**config.mk**
```make
export PLATFORM = asap7
export DESIGN_NAME = controlador_display_flat
export DESIGN_NICKNAME = d
export VERILOG_FILES = /design/src/rtl/display_pkg.sv /design/src/rtl/controlador_display_if.sv /design/src/rtl/display7segmentos.sv /design/src/rtl/controlador_display.sv /design/src/flat_wrapper.sv
export SDC_FILE = /design/constraint.sdc
export NUM_CORES = 1
export LEC_CHECK = 0
export ABC_AREA = 1
export BUFFER_PORTS_ARGS = -buffer_cell BUFx2_ASAP7_75t_R
export CELL_PAD_IN_SITES_DETAIL_PLACEMENT = 0
export CELL_PAD_IN_SITES_GLOBAL_PLACEMENT = 1
export CORE_MARGIN = 1
export CORE_UTILIZATION = 40
export CORNER = BC
export DETAILED_ROUTE_END_ITERATION = 12
export PLACE_DENSITY = 0.78
export SKIP_CTS_REPAIR_TIMING = 1
export SYNTH_ARGS = -nofsm -noshare
export SYNTH_HDL_FRONTEND = slang
export SYNTH_SLANG_ARGS = --single-unit
```
**constraint.sdc**
```tcl
# times in ps, capacitances in fF
create_clock -name clk -period 383 [get_ports clk]
set_input_delay 38.3 -clock clk [delete_from_list [all_inputs] [get_ports clk]]
set_output_delay 38.3 -clock clk [all_outputs]
set_load 10 [all_outputs]
```
**src/rtl/display_pkg.sv**
```systemverilog
// display_pkg: shared scan-controller types and constants
//  estado_t    APAGADO (dark, parked), GUARDA (anodes off), MOSTRAR (one anode lit)
//  SEG_APAGADO all segments off (active-low)
//  ANODO_OFF   all anodes off (active-low), sliced to N_DIGITOS by users
package display_pkg;
  typedef enum logic [1:0] {APAGADO, GUARDA, MOSTRAR} estado_t;
  localparam logic [6:0] SEG_APAGADO = 7'h7F;
  localparam logic [7:0] ANODO_OFF = 8'hFF;
endpackage

```
**src/rtl/controlador_display_if.sv**
```systemverilog
// controlador_display_if: bus between set/timekeeping logic and the display scanner
//  master: drives habilitar, digitos, parpadeo_mask, punto_mask; reads the pin outputs
//  slave:  the scanner; drives anodo, segmento, dp, inicio_trama
interface controlador_display_if #(parameter int N_DIGITOS = 6);
  logic habilitar;
  logic [4*N_DIGITOS-1:0] digitos;
  logic [N_DIGITOS-1:0] parpadeo_mask;
  logic [N_DIGITOS-1:0] punto_mask;
  logic [N_DIGITOS-1:0] anodo;
  logic [6:0] segmento;
  logic dp;
  logic inicio_trama;
  modport master(output habilitar, digitos, parpadeo_mask, punto_mask,
                 input anodo, segmento, dp, inicio_trama);
  modport slave(input habilitar, digitos, parpadeo_mask, punto_mask,
                output anodo, segmento, dp, inicio_trama);
endinterface

```
**src/rtl/display7segmentos.sv**
```systemverilog
// display7segmentos: BCD to common-anode 7-segment decoder, {G..A} active-low
//  digito   in  4  BCD value; 10..15 blank the digit
//  segmento out 7  segment drive
module display7segmentos
  import display_pkg::*;
(
  input  logic [3:0] digito,
  output logic [6:0] segmento
);
  always_comb begin
    case (digito)
      4'd0: segmento = 7'h40;
      4'd1: segmento = 7'h79;
      4'd2: segmento = 7'h24;
      4'd3: segmento = 7'h30;
      4'd4: segmento = 7'h19;
      4'd5: segmento = 7'h12;
      4'd6: segmento = 7'h02;
      4'd7: segmento = 7'h78;
      4'd8: segmento = 7'h00;
      4'd9: segmento = 7'h10;
      default: segmento = SEG_APAGADO;
    endcase
  end
endmodule

```
**src/rtl/controlador_display.sv**
```systemverilog
// controlador_display: time-multiplexed scanner for a common-anode 7-segment bank
//  clk, rst_n  clock and asynchronous active-low reset
//  bus (slave) habilitar/digitos/parpadeo_mask/punto_mask in; anodo/segmento/dp/inicio_trama out
module controlador_display
  import display_pkg::*;
#(
  parameter int N_DIGITOS = 6,
  parameter int CICLOS_POR_DIGITO = 50000,
  parameter int GUARDA_CICLOS = 500,
  parameter int CICLOS_PARPADEO = 12500000
) (
  input logic clk,
  input logic rst_n,
  controlador_display_if.slave bus
);
  localparam int CW = $clog2(CICLOS_POR_DIGITO);
  localparam int IW = N_DIGITOS > 1 ? $clog2(N_DIGITOS) : 1;
  localparam int BW = $clog2(CICLOS_PARPADEO);
  if (N_DIGITOS < 1 || N_DIGITOS > 8 || GUARDA_CICLOS < 1 || GUARDA_CICLOS >= CICLOS_POR_DIGITO) begin : g_param_err
    $error("controlador_display: illegal parameters");
  end
  estado_t est, est_n;
  logic [CW-1:0] cnt, cnt_n;
  logic [IW-1:0] idx, idx_n;
  logic [BW-1:0] bl;
  logic fase, fase_n;
  logic [4*N_DIGITOS-1:0] snap, snap_n;
  logic [N_DIGITOS-1:0] psnap, psnap_n;
  logic [3:0] sel;
  logic entra_guarda, trama_n;
  always_comb begin
    est_n = est;
    cnt_n = cnt + 1'b1;
    idx_n = idx;
    if (!bus.habilitar) begin
      est_n = APAGADO;
      cnt_n = '0;
      idx_n = '0;
    end else begin
      case (est)
        APAGADO: begin
          est_n = GUARDA;
          cnt_n = '0;
          idx_n = '0;
        end
        GUARDA: est_n = cnt == CW'(GUARDA_CICLOS - 1) ? MOSTRAR : GUARDA;
        default: if (cnt == CW'(CICLOS_POR_DIGITO - 1)) begin
          est_n = GUARDA;
          cnt_n = '0;
          idx_n = idx == IW'(N_DIGITOS - 1) ? '0 : idx + 1'b1;
        end
      endcase
    end
    entra_guarda = est_n == GUARDA && est != GUARDA;
    trama_n = entra_guarda && idx_n == '0;
    // inputs are frozen at frame start so a frame never mixes old and new digits
    snap_n = trama_n ? bus.digitos : snap;
    psnap_n = trama_n ? bus.punto_mask : psnap;
    fase_n = bl == BW'(CICLOS_PARPADEO - 1) ? ~fase : fase;
  end
  // outputs are registered from next-state values so the pins line up with the FSM state
  always_ff @(posedge clk or negedge rst_n) begin
    if (!rst_n) begin
      est <= APAGADO;
      cnt <= '0;
      idx <= '0;
      bl <= '0;
      fase <= 1'b0;
      snap <= '0;
      psnap <= '0;
      sel <= '0;
      bus.anodo <= ANODO_OFF[N_DIGITOS-1:0];
      bus.dp <= 1'b1;
      bus.inicio_trama <= 1'b0;
    end else begin
      est <= est_n;
      cnt <= cnt_n;
      idx <= idx_n;
      bl <= bl == BW'(CICLOS_PARPADEO - 1) ? '0 : bl + 1'b1;
      fase <= fase_n;
      snap <= snap_n;
      psnap <= psnap_n;
      sel <= entra_guarda ? snap_n[idx_n*4 +: 4] : sel;
      bus.anodo <= est_n == MOSTRAR && !(fase_n && bus.parpadeo_mask[idx_n])
                   ? ~(N_DIGITOS'(1) << idx_n) : ANODO_OFF[N_DIGITOS-1:0];
      bus.dp <= ~(est_n == MOSTRAR && psnap_n[idx_n]);
      bus.inicio_trama <= trama_n;
    end
  end
  display7segmentos u_dec (.digito(sel), .segmento(bus.segmento));
endmodule

```
**src/flat_wrapper.sv**
```systemverilog
// flat-port wrapper written by rule: the top's interface ports become plain ports
module controlador_display_flat import display_pkg::*;
#(
  parameter int N_DIGITOS = 6,
  parameter int CICLOS_POR_DIGITO = 50000,
  parameter int GUARDA_CICLOS = 500,
  parameter int CICLOS_PARPADEO = 12500000
)
  (clk, rst_n, bus_habilitar, bus_digitos, bus_parpadeo_mask, bus_punto_mask, bus_anodo, bus_segmento, bus_dp, bus_inicio_trama);
  controlador_display_if #(.N_DIGITOS(N_DIGITOS)) bus_i ();
  input logic clk;
  input logic rst_n;
  input wire logic [$bits(bus_i.habilitar)-1:0] bus_habilitar;
  input wire logic [$bits(bus_i.digitos)-1:0] bus_digitos;
  input wire logic [$bits(bus_i.parpadeo_mask)-1:0] bus_parpadeo_mask;
  input wire logic [$bits(bus_i.punto_mask)-1:0] bus_punto_mask;
  output wire logic [$bits(bus_i.anodo)-1:0] bus_anodo;
  output wire logic [$bits(bus_i.segmento)-1:0] bus_segmento;
  output wire logic [$bits(bus_i.dp)-1:0] bus_dp;
  output wire logic [$bits(bus_i.inicio_trama)-1:0] bus_inicio_trama;
  assign bus_i.habilitar = bus_habilitar;
  assign bus_i.digitos = bus_digitos;
  assign bus_i.parpadeo_mask = bus_parpadeo_mask;
  assign bus_i.punto_mask = bus_punto_mask;
  assign bus_anodo = bus_i.anodo;
  assign bus_segmento = bus_i.segmento;
  assign bus_dp = bus_i.dp;
  assign bus_inicio_trama = bus_i.inicio_trama;
  controlador_display #(.N_DIGITOS(N_DIGITOS), .CICLOS_POR_DIGITO(CICLOS_POR_DIGITO), .GUARDA_CICLOS(GUARDA_CICLOS), .CICLOS_PARPADEO(CICLOS_PARPADEO)) u_core (.clk(clk), .rst_n(rst_n), .bus(bus_i));
endmodule
```
Word level (Yosys, flattened, before mapping)
Memory sizes are Yosys's and may differ from the RTL's.
Index checks and enable logic that the tools add are counted.
{ "totals": {"regBits": 88, "latch_bits": 0, "ram_bits": 0, "romBits": 112, "inputBits": 39, "memories": 1} }
{ "mem_list": {"columns": ["memory", "words", "word_bits", "rd", "rd_clocked_by_memory_dff", "wr", "line", "rtl"], "rows": [
  ["(no name shown)", 16, 7, 1, 0, 0, "display7segmentos.sv:11", "case (digito)"]
]} }
{ "op_classes": {"add_sub_neg": 3, "mul": 0, "div_mod_pow": 0, "n_lt_le_gt_ge": 1, "eq_ne": 8, "shift": 2, "mux": 20, "bitwise": 3, "reduce_logical": 8} }
{ "op_table": {"columns": ["operator", "n"], "rows": [
  ["two-way mux 24 bit", 2],
  ["two-way mux 16 bit", 2],
  ["one-hot mux 16 bit (2 select lines)", 1],
  ["adder 24 x 1 -> 24 bit (second input constant)", 1],
  ["equality test 24 bit (second input constant)", 1],
  ["indexed part select 24 x 6 -> 4 bit", 1],
  ["adder 16 x 1 -> 16 bit (second input constant)", 1],
  ["equality test 16 bit (second input constant)", 1],
  ["equality test 16 x 9 -> 1 bit (second input constant)", 1],
  ["two-way mux 6 bit", 2],
  ["two-way mux 3 bit", 3],
  ["binary-select mux 1 bit (select 3 bit)", 2],
  ["two-way mux 2 bit", 3],
  ["NOT 6 bit", 1],
  ["one-hot mux 3 bit (2 select lines)", 1],
  ["left shift 1 x 3 -> 6 bit (first input constant)", 1],
  ["logical AND 1 bit", 5],
  ["equality test 2 x 1 -> 1 bit (second input constant)", 2],
  ["less-than comparator 3 x 4 -> 1 bit (second input constant)", 1],
  ["one-hot mux 2 bit (2 select lines)", 1],
  ["adder 3 x 1 -> 3 bit (second input constant)", 1],
  ["equality test 3 bit (second input constant)", 1],
  ["logical NOT 3 bit", 1],
  ["two-way mux 1 bit", 3],
  ["5 further kinds", 6]
]} }

Depth between registers and ports, before layout
Gate-level depths: netlist of run 1.
{ "logic_depth": {"ltp_word": 12, "depth_mapped": 17} }

By module
From an unflattened synthesis of run 1, not the netlist that was laid out.
{ "unflattened": {"hier_cells": 593, "area_unflattened_um2": 80.832} }
{ "modules_own_cells": {"columns": ["module", "n_inst", "cells_per_inst", "area_per_inst_um2", "seq_area_each_um2"], "rows": [
  ["controlador_display", 1, 571, 78.528, 33.359],
  ["display7segmentos", 1, 22, 2.304, 0.000]
]} }

Worst setup path before layout of run 1
Ideal clock, no wire load.
{ "synth_path": {"path_kind": "register to register", "startpoint": "register u_core.cnt[2]", "endpoint": "register u_core.bus.dp (netlist name)", "setup_ps": 15.1, "arrival_ps": 281.9, "setup_slack_ps": 86.0, "stages_incl_launch_ff": 16, "synth_period_minus_slack_ps": 297.0, "cell_sequence": "DFFASRHQNx1 NOR2x2 NAND2x2 INVx2 NAND2x1 NOR2x1 NAND2x1 AOI21x1 NAND2x1 NAND2x2 BUFx2 OAI21x1 AOI21x1 NOR2x1 AOI21x1 OAI21x1"} }
{ "synth_via": {"elab_chain_cells": 12, "elab_cells_between_ends": 19, "classes_between": "eq/ne: 4; mux: 10; bitwise: 1; reduce/logical: 4"} }
{ "synth_lines": {"columns": ["element", "line", "rtl"], "rows": [
  ["start: declaration", "controlador_display.sv:23", "logic [CW-1:0] cnt, cnt_n;"],
  ["start signal: assignment", "controlador_display.sv:77", "cnt <= cnt_n;"],
  ["equality test 16 bit / equality test 16 x 9 -> 1 bit (equally long branches)", "controlador_display.sv:47, controlador_display.sv:46", null],
  ["two-way mux 2 bit (on tied branches)", "controlador_display.sv:47, controlador_display.sv:46", null],
  ["one-hot mux 2 bit (2 select lines)", "controlador_display.sv:40", "case (est)"],
  ["two-way mux 2 bit", "controlador_display.sv:35", "if (!bus.habilitar) begin"],
  ["equality test 2 x 1 -> 1 bit", "controlador_display.sv:54", "entra_guarda = est_n == GUARDA && est != GUARDA;"],
  ["logical AND 1 bit", "controlador_display.sv:54", null],
  ["logical AND 1 bit", "controlador_display.sv:55", "trama_n = entra_guarda && idx_n == '0;"],
  ["two-way mux 6 bit", "controlador_display.sv:58", "psnap_n = trama_n ? bus.punto_mask : psnap;"],
  ["binary-select mux 1 bit (select 3 bit)", "controlador_display.sv:86", "bus.dp <= ~(est_n == MOSTRAR && psnap_n[idx_n]);"],
  ["two-way mux 1 bit (implied by the code)", "controlador_display.sv:86", null],
  ["logical AND 1 bit *", "controlador_display.sv:86", null],
  ["NOT 1 bit *", "controlador_display.sv:86", null]
]} }
Mark *: on every way between the ends. The rest lies on a longest branch, timed or not. The select of a mux whose other input is x is not followed.
A chain may end at the register's enable or synchronous reset.

Worst setup path after layout of run 1
{ "layout_path": {"startpoint": "register u_core.est[1]", "endpoint": "register u_core.sel[3]"} }
{ "layout_via": {"elab_cells_between_ends": 14, "classes_between": "eq/ne: 3; shift: 1; mux: 6; reduce/logical: 4"} }
{ "layout_rtl": {"columns": ["element", "line", "rtl"], "rows": [
  ["start: declaration", "controlador_display.sv:22", "estado_t est, est_n;"],
  ["start signal: assignment", "controlador_display.sv:76", "est <= est_n;"],
  ["equality test 2 x 1 -> 1 bit / logical NOT 2 bit (equally long branches)", "controlador_display.sv:40", null],
  ["one-hot mux 3 bit (2 select lines) *", "controlador_display.sv:40", null],
  ["two-way mux 3 bit *", "controlador_display.sv:35", null],
  ["via u_core.idx_n[2]", "controlador_display.sv:24", "logic [IW-1:0] idx, idx_n;"],
  ["logical NOT 3 bit", "controlador_display.sv:55", null],
  ["logical AND 1 bit", "controlador_display.sv:55", null],
  ["two-way mux 24 bit", "controlador_display.sv:57", "snap_n = trama_n ? bus.digitos : snap;"],
  ["indexed part select 24 x 6 -> 4 bit *", "controlador_display.sv:83", "sel <= entra_guarda ? snap_n[idx_n*4 +: 4] : sel;"],
  ["end signal: assignment", "controlador_display.sv:83", null],
  ["end: declaration", "controlador_display.sv:29", "logic [3:0] sel;"]
]} }
The timed path passes the listed nets; every way through them passes the cells marked *.

==> results of run 1 <==
## worst register-to-register path, stage by stage, from the launching register on
cell,delay (ps)
DFFASRHQNx1,62
INVx2,18
NOR2x1,25
INVx2,16
OA21x2,23
INVx1,9
OAI21x1,10
NOR2x2,19
NOR3x1,43
BUFx6f,35
AOI21x1,17
OAI21x1,9
NAND2x1,16
OAI21x1,9
AOI21x1,11
## metrics by stage
stage | hold slack, ps | util | total power, mW | cells | worst slack [ps]
3_3_place_gp | 36.6 | 0.456 | 0.446 | 839 | 51.8
2_1_floorplan | 12.5 | - | 0.409 | 689 | 86.0
6_report | 2.25 | 0.469 | 0.652 | 866 | 46.4
4_1_cts | -0.919 | 0.464 | 0.653 | 854 | 45.1
5_1_grt | 0.00555 | 0.469 | 0.674 | 866 | 32.3
3_5_place_dp | 37.4 | 0.456 | 0.448 | 839 | 49.3
## kinds of logic (layout without fill, tap and decap cells)
group,after synthesis,in the layout,synth area share
flip-flops,88,88,0.414
AO/OA/AOI/OAI,146,146,0.197
XOR/XNOR,13,13,0.0259
buffers and inverters,122,195,0.0764
other,1,88,0.000543
AND/OR/NAND/NOR,232,232,0.286
## layer usage
metal	up-vias	track usage	wire [µm]
M3	202	0.154	804
M5	2	0.0230	45
M4	53	0.0154	90
M6	2	0.000240	0
M7	-	0.00108	2
M1	2135	-	-
M2	3031	0.165	590
## layout by cell type (no fill, tap or decap), drive strengths merged, types with 11 or more instances in the layout
cell type and instances:
AND3 22, NOR3 18, AO21 38, OAI21 44
AOI21 41, INV 110, AND2 24, XOR2 11
OA21 16, NAND2 84, DFFASRHQN 88, TIEHI 88
NOR2 64, BUF 85
## flip-flops by register name, summed over array words and instances (netlist names)
name	cells
u_core.bl	24
u_core.snap	24
u_core.cnt	16
u_core.bus.anodo	6
u_core.psnap	6
u_core.sel	4
u_core.idx	3
u_core.est	2
u_core.bus.dp	1
u_core.bus.inicio_trama	1
u_core.fase	1
## final cells by class
class	instances	area share
inverter	106	0.0507
multi-input combinational	391	0.440
tap	104	0.0326
timing repair buffer	74	0.0600
clock buffer	11	0.0136
sequential	88	0.358
clock inverter	4	0.00376
tie	88	0.0413
## path summary, 6_finish.rpt
check / startpoint / endpoint / slack (ps) / cells past startpoint
max: u_core.est[1]$_DFF_PN0_ / u_core.sel[3]$_DFFE_PN0P_ / 46 / 14
min: bus_digitos[4] / u_core.snap[4]$_DFF_PN0_ / 2 / 2
max reg2reg: u_core.est[1]$_DFF_PN0_ / u_core.sel[3]$_DFFE_PN0P_ / 46 / 14
min reg2reg: u_core.bl[0]$_DFF_PN0_ / u_core.bl[0]$_DFF_PN0_ / 37 / 0
max in group asynchronous: rst_n / u_core.bl[17]$_DFF_PN0_ / 270 / 2
min in group asynchronous: rst_n / u_core.psnap[1]$_DFF_PN0_ / 18 / 1
## power by group through the flow
stage / clock [mW] / combinational (mW) / sequential, mW
2_1_floorplan: 0 / 0.129 / 0.281
4_1_cts: 0.212 / 0.166 / 0.275
6_report: 0.209 / 0.168 / 0.275
3_5_place_dp: 0 / 0.166 / 0.282
3_3_place_gp: 0 / 0.164 / 0.282
5_1_grt: 0.222 / 0.176 / 0.275
==> impl_metrics.json, run 1 <==
{
  "yosysMostFrequentCell": "INVx1",
  "fin_area_um2": 93.1,
  "p_clk_frac": 0.321,
  "crit_required_ps": 417,
  "yosysSeqAreaShare": 0.414,
  "die_h_um": 16.2,
  "cts_num_sinks": 88,
  "fill_cells": 1045,
  "synthArstFlopShare": 1.00,
  "endpoint_kind": "flip-flop",
  "sw_frac_of_total": 0.377,
  "synth_area_leaders": "DFFASRHQNx1 41%, NAND2x1 8.8%, NOR2x1 6.4%",
  "via_per_inst": 6.26,
  "fin_setup_tns_ps": 0,
  "clkTransAtPathRegs_ps": 22,
  "status": "finished, final reports clean",
  "drive_gt1_frac": 0.209,
  "dieArea_um2": 262,
  "drt-initial-drc-count": 80,
  "drc": 0,
  "max_cap_violations": 0,
  "relSlewSlack": 0.467,
  "rows": 52,
  "dieWidth_um": 16.2,
  "tritoncts": "done",
  "worstSetupStartpointType": "flip-flop",
  "ant_nets": 0,
  "root_buffer": "BUFx4",
  "critical_path_buf_inv_count": 4,
  "synthDistinctLibCells": 32,
  "synth_area_leader_cell": "DFFASRHQNx1",
  "wl_per_cell_um": 1.77,
  "clock_latency_ps": 49,
  "grt_pass1_vias": 5164,
  "worstSetupPathType": "flip-flop to flip-flop",
  "path_cells": "INVx2, NOR2x1, INVx2, OA21x2, INVx1, OAI21x1, NOR2x2, NOR3x1, BUFx6f, AOI21x1, OAI21x1, NAND2x1, OAI21x1, AOI21x1",
  "synth-seq-cells": 88,
  "fmax_ghz": 2.97,
  "synthTopCellsByCount": "101 x INVx1, 88 x DFFASRHQNx1, 81 x NAND2x1",
  "cts_max_level": 3,
  "io_buffers": 53,
  "via_count": 5425,
  "overflow": 0,
  "rsz0062_at_grt": "false",
  "grt_pass1_wl_mm": 2.52,
  "diodes": 0,
  "placed_cell_area_um2": 90.6,
  "syn2layout_area_growth_pct": 15.7,
  "path_common_cell": "OAI21x1",
  "power_per_cell_area_nw_per_um2": 7000,
  "grt_max_degree": 47,
  "hold_viol": 0,
  "gp_congestion": 0.605,
  "firstDrtPassIters": 4,
  "pwr-share-seq": 0.421,
  "power_leakage_nw": 44.1,
  "maxSlewViolCount": 0,
  "fin_crit_sh": 0.879,
  "crit_family": "simple AND/OR/NAND/NOR gates",
  "wirelength_mm": 1.53,
  "arrival_ps": 371,
  "multi_input_area_um2": 40.9,
  "cts_buffer_depth": 2,
  "p_switching_uw": 246,
  "syn-cell-area_um2": 80.5,
  "ios": 54,
  "worstMarginPinSlew_ps": 171,
  "peakVddDrop_mv": 1.81,
  "dp_hpwl_mm": 1.21,
  "finalSetupViolations": 0,
  "p_int_uw": 406,
  "hold_path.class": "input port to flip-flop",
  "design.core.area_um2": 199,
  "crit_path_top_delay_cell": "DFFASRHQNx1",
  "clock_skew_ps": 3.95,
  "netlist_instances": 602,
  "pwr-share-comb": 0.258,
  "ys_warn_count": 1,
  "slowest_delay_ps": 62,
  "grt.total_usage": 0.0737,
  "avgSynthCellArea_um2": 0.134,
  "seqCellArea_um2": 33.4,
  "synth_top_area_frac": 0.414,
  "cp_max_fo": 14,
  "start_util": 0.405,
  "synthFlopType": "DFFASRHQNx1",
  "min_period_ps": 337,
  "numCtsBuffers": 9,
  "final_nets": 797
}
Power figures use the tool's default switching activity.
==> run 2, diff against run 1 <==
CORE_MARGIN = 1.5   (was 1)
RECOVER_POWER = 50   (was default)
==> impl_metrics.json, run 2 (same netlist as run 1, synthesis figures left out) <==
{
  "dieArea_um2": 295,
  "dieWidth_um": 17.2,
  "fin_crit_sh": 0.915,
  "finalWorstSetupSlack_ps": 32.5,
  "final_nets": 796,
  "clock_skew_ps": 3.31,
  "multi_input_area_um2": 40.9,
  "finalSetupViolations": 0,
  "tritoncts": "done",
  "drive_gt1_frac": 0.208,
  "fin_setup_tns_ps": 0,
  "utilization": 0.467,
  "worstSetupStartpointType": "flip-flop",
  "crit_required_ps": 419,
  "numCtsBuffers": 9,
  "drt-initial-drc-count": 97,
  "clkTransAtPathRegs_ps": 19,
  "max_cap_violations": 0,
  "ant_nets": 0,
  "wl_per_cell_um": 1.78,
  "rsz0062_at_grt": "false",
  "relSlewSlack": 0.540,
  "cts_max_level": 3,
  "ios": 54,
  "final_common_cell": "INVx1",
  "grt.total_usage": 0.0645,
  "final_cell_mix": "101 x INVx1, 88 x DFFASRHQNx1, 88 x TIEHIx1",
  "seqCellArea_um2": 33.4,
  "status": "finished, final reports clean",
  "design.core.area_um2": 199,
  "start_util": 0.405,
  "grt_pass1_vias": 5156,
  "endpoint_kind": "flip-flop",
  "dp_slack_ps": 34.7,
  "dp_hpwl_mm": 1.22,
  "fill_cells": 1035,
  "arrival_ps": 386,
  "grt_max_degree": 38,
  "firstDrtPassIters": 3,
  "holdWs_ps": 3.62,
  "power_leakage_nw": 43.9,
  "peakVddDrop_mv": 1.96,
  "dp.cells": 839,
  "worstMarginPinSlew_ps": 147,
  "fin_cells": 865,
  "hold_path.class": "input port to flip-flop",
  "cts_buffer_depth": 2,
  "min_period_ps": 351,
  "die_h_um": 17.2,
  "io_buffers": 53,
  "reg.largest.list": "u_core.bl x24, u_core.snap x24, u_core.cnt x16",
  "gp_congestion": 0.574,
  "via_per_inst": 6.24,
  "fmax_ghz": 2.85,
  "drc": 0,
  "power_per_cell_area_nw_per_um2": 6770,
  "cts_num_sinks": 88,
  "overflow": 0,
  "clock_latency_ps": 48,
  "root_buffer": "BUFx4",
  "grt_pass1_wl_mm": 2.52,
  "wirelength_mm": 1.54,
  "cp_max_fo": 17,
  "maxSlewViolCount": 0,
  "via_count": 5401,
  "rows": 52,
  "diodes": 0,
  "worstSetupPathType": "flip-flop to flip-flop",
  "hold_viol": 0,
  "syn2layout_area_growth_pct": 15.3
}
-- run 2: power breakdown --
part | total (mW) | internal (mW) | switching (mW)
logic | 0.167 | 0.0567 | 0.110
clock network | 0.186 | 0.0706 | 0.116
registers | 0.275 | 0.263 | 0.0120
-- run 2: layout make-up --
| cell class | instances | share of cell area |
|---|---|---|
| Tie cell | 88 | 0.0415 |
| Clock inverter | 3 | 0.00251 |
| Sequential cell | 88 | 0.359 |
| Clock buffer | 12 | 0.0123 |
| Inverter | 106 | 0.0509 |
| Tap cell | 104 | 0.0327 |
| Multi-Input combinational cell | 391 | 0.441 |
| Timing Repair Buffer | 73 | 0.0597 |
-- run 2: final timing paths --
check / from / to / slack [ps] / cells after the start
max: u_core.cnt[2]$_DFF_PN0_ / u_core.bus.dp$_DFF_PN1_ / 32 / 15
min: bus_digitos[11] / u_core.snap[11]$_DFF_PN0_ / 4 / 2
max reg2reg: u_core.cnt[2]$_DFF_PN0_ / u_core.bus.dp$_DFF_PN1_ / 32 / 15
min reg2reg: u_core.bl[0]$_DFF_PN0_ / u_core.bl[0]$_DFF_PN0_ / 36 / 0
max in group asynchronous: rst_n / u_core.bl[0]$_DFF_PN0_ / 286 / 2
min in group asynchronous: rst_n / u_core.idx[2]$_DFF_PN0_ / 16 / 1
-- run 2: routing by layer --
metal	track usage	up-vias	wire length (µm)
M4	0.0137	47	102
M3	0.138	249	816
M1	-	2133	-
M5	0.0217	0	50
M2	0.139	2972	572
M6	0	0	0
M7	0	-	0
-- run 2: worst max-delay path, stage by stage (launching register included) --
cell	delay [ps]
DFFASRHQNx1	60
NOR2x2	20
NAND2x2	15
INVx2	12
NAND2x1	8
NOR2x1	18
AOI21x1	13
INVx1	11
OAI21x1	18
NAND2x2	40
NOR2x2	46
NAND2x1	21
OAI21x1	13
NAND2x1	13
OAI21x1	11
OAI21x1	10
-- run 2: per-stage QoR --
step	power [mW]	area [µm²]
floorplan	0.409	84.3
global placement	0.446	90.7
detailed placement	0.447	90.7
CTS	0.631	92.0
global route	0.651	92.8
finish	0.628	92.8
==> run 3, diff against run 2 <==
CTS_BUF_LIST = BUFx8_ASAP7_75t_R   (was default)
==> impl_metrics.json, run 3 (same netlist as run 1, synthesis figures left out) <==
{
  "status": "finished, final reports clean",
  "diodes": 0,
  "grt_pass1_wl_mm": 2.52,
  "via_count": 5417,
  "final_nets": 785,
  "io_buffers": 53,
  "rsz0062_at_grt": "false",
  "worstMarginPinSlew_ps": 151,
  "final_cell_mix": "104 x INVx1, 88 x DFFASRHQNx1, 88 x TIEHIx1",
  "wl_m3_um": 812,
  "arrival_ps": 379,
  "rows": 52,
  "crit_family": "simple AND/OR/NAND/NOR gates",
  "cp_max_fo": 17,
  "syn2layout_area_growth_pct": 15.0,
  "wl_per_cell_um": 1.81,
  "clock_latency_ps": 42,
  "crit_required_ps": 411,
  "fin_setup_tns_ps": 0,
  "dieArea_um2": 295,
  "fin_cells": 854,
  "reg.largest.list": "u_core.bl x24, u_core.snap x24, u_core.cnt x16",
  "cts_buffer_depth": 2,
  "dp_hpwl_mm": 1.22,
  "path_common_cell": "NAND2x1",
  "cts_max_level": 3,
  "dieWidth_um": 17.2,
  "via_per_inst": 6.34,
  "tritoncts": "done",
  "die_h_um": 17.2,
  "wirelength_mm": 1.54,
  "grt.total_usage": 0.0649,
  "power_per_cell_area_nw_per_um2": 7280,
  "max_cap_violations": 0,
  "overflow": 0,
  "start_util": 0.405,
  "fmax_ghz": 2.85,
  "finalWorstSetupSlack_ps": 32.3,
  "cts_num_sinks": 88,
  "root_buffer": "BUFx8",
  "ant_nets": 0,
  "maxSlewViolCount": 0,
  "wl_m2_um": 579,
  "power_leakage_nw": 44.1,
  "grt_pass1_vias": 5156,
  "dp_slack_ps": 34.7,
  "peakVddDrop_mv": 2.11,
  "crit_path_top_delay_cell": "DFFASRHQNx1",
  "slowest_delay_ps": 58,
  "dr_wl_m4_um": 102,
  "worstSetupPathType": "flip-flop to flip-flop",
  "clock_skew_ps": 2.97,
  "fin_crit_sh": 0.916,
  "holdWs_ps": 10.9,
  "drc": 0,
  "ios": 54,
  "hold_path.class": "input port to flip-flop",
  "finalSetupViolations": 0,
  "dp.cells": 839,
  "final_common_cell": "INVx1",
  "firstDrtPassIters": 3,
  "utilization": 0.466,
  "grt_max_degree": 38,
  "endpoint_kind": "flip-flop",
  "drive_gt1_frac": 0.192,
  "drt-initial-drc-count": 102,
  "clkTransAtPathRegs_ps": 13,
  "critical_path_buf_inv_count": 1,
  "gp_congestion": 0.574,
  "hold_viol": 0,
  "relSlewSlack": 0.529,
  "worstSetupStartpointType": "flip-flop",
  "numCtsBuffers": 9,
  "min_period_ps": 351,
  "design.core.area_um2": 199,
  "path_cells": "NOR2x2, NAND2x2, INVx2, NAND2x1, NOR2x1, NAND2x1, AOI21x1, NAND2x1, NAND2x2, NOR2x2, NAND2x1, OAI21x1, NAND2x1, OAI21x1, OAI21x1"
}
==> run 3: cell count changes in the layout (fill, tap and decap cells not counted) <==
cell and delta:
BUFx8 +9, BUFx4 -9, INVx1 +3, BUFx2 -14
==> run 3: power breakdown <==
group          internal, mW  leakage, nW  switching, mW
Combinational        0.0549         32.8          0.110
Clock                 0.112         1.58          0.121
Sequential            0.264         9.69         0.0120
Total                 0.432         44.1          0.242
==> run 3: through the flow <==
step	total power, mW	cell area (µm²)
finish	0.674	92.6
global route	0.697	92.6
CTS	0.680	92.6
detailed placement	0.447	90.7
global placement	0.446	90.7
floorplan	0.409	84.3
==> run 3: worst paths after layout <==
path | cells past startpoint | from | slack (ps) | to
worst max-delay path | 15 | u_core.cnt[2]$_DFF_PN0_ | 32 | u_core.bus.dp$_DFF_PN1_
worst min register to register | 0 | u_core.bl[0]$_DFF_PN0_ | 36 | u_core.bl[0]$_DFF_PN0_
max in group asynchronous | 2 | rst_n | 279 | u_core.bl[0]$_DFF_PN0_
worst min-delay path | 2 | bus_digitos[12] | 11 | u_core.snap[12]$_DFF_PN0_
min in group asynchronous | 1 | rst_n | 22 | u_core.idx[2]$_DFF_PN0_
worst max register to register | 15 | u_core.cnt[2]$_DFF_PN0_ | 32 | u_core.bus.dp$_DFF_PN1_
==> run 3: worst register-to-register path, stage delays in order (launching register included) <==
cell and delay, ps:
DFFASRHQNx1 58, NOR2x2 20, NAND2x2 16, INVx2 13, NAND2x1 9, NOR2x1 18
NAND2x1 11, AOI21x1 11, NAND2x1 21, NAND2x2 41, NOR2x2 49, NAND2x1 23
OAI21x1 14, NAND2x1 13, OAI21x1 11, OAI21x1 10
==> run 3: final cells by class <==
| cell class | instances | area (µm²) |
|---|---|---|
| fill | 1028 | 106 |
| tap | 104 | 3.03 |
| multi-input combinational | 391 | 40.9 |
| clock inverter | 6 | 0.365 |
| sequential | 88 | 33.4 |
| clock buffer | 9 | 1.57 |
| timing repair buffer | 62 | 4.74 |
| tie | 88 | 3.85 |
| inverter | 106 | 4.72 |
==> run 3: routing by layer <==
layer / vias to the layer above / part of all wire / track usage
M1: 2111 / - / -
M2: 2999 / 0.38 / 0.140
M3: 259 / 0.53 / 0.138
M4: 48 / 0.066 / 0.0161
M5: 0 / 0.030 / 0.0205
M6: 0 / 0 / 0
M7: - / 0 / 0
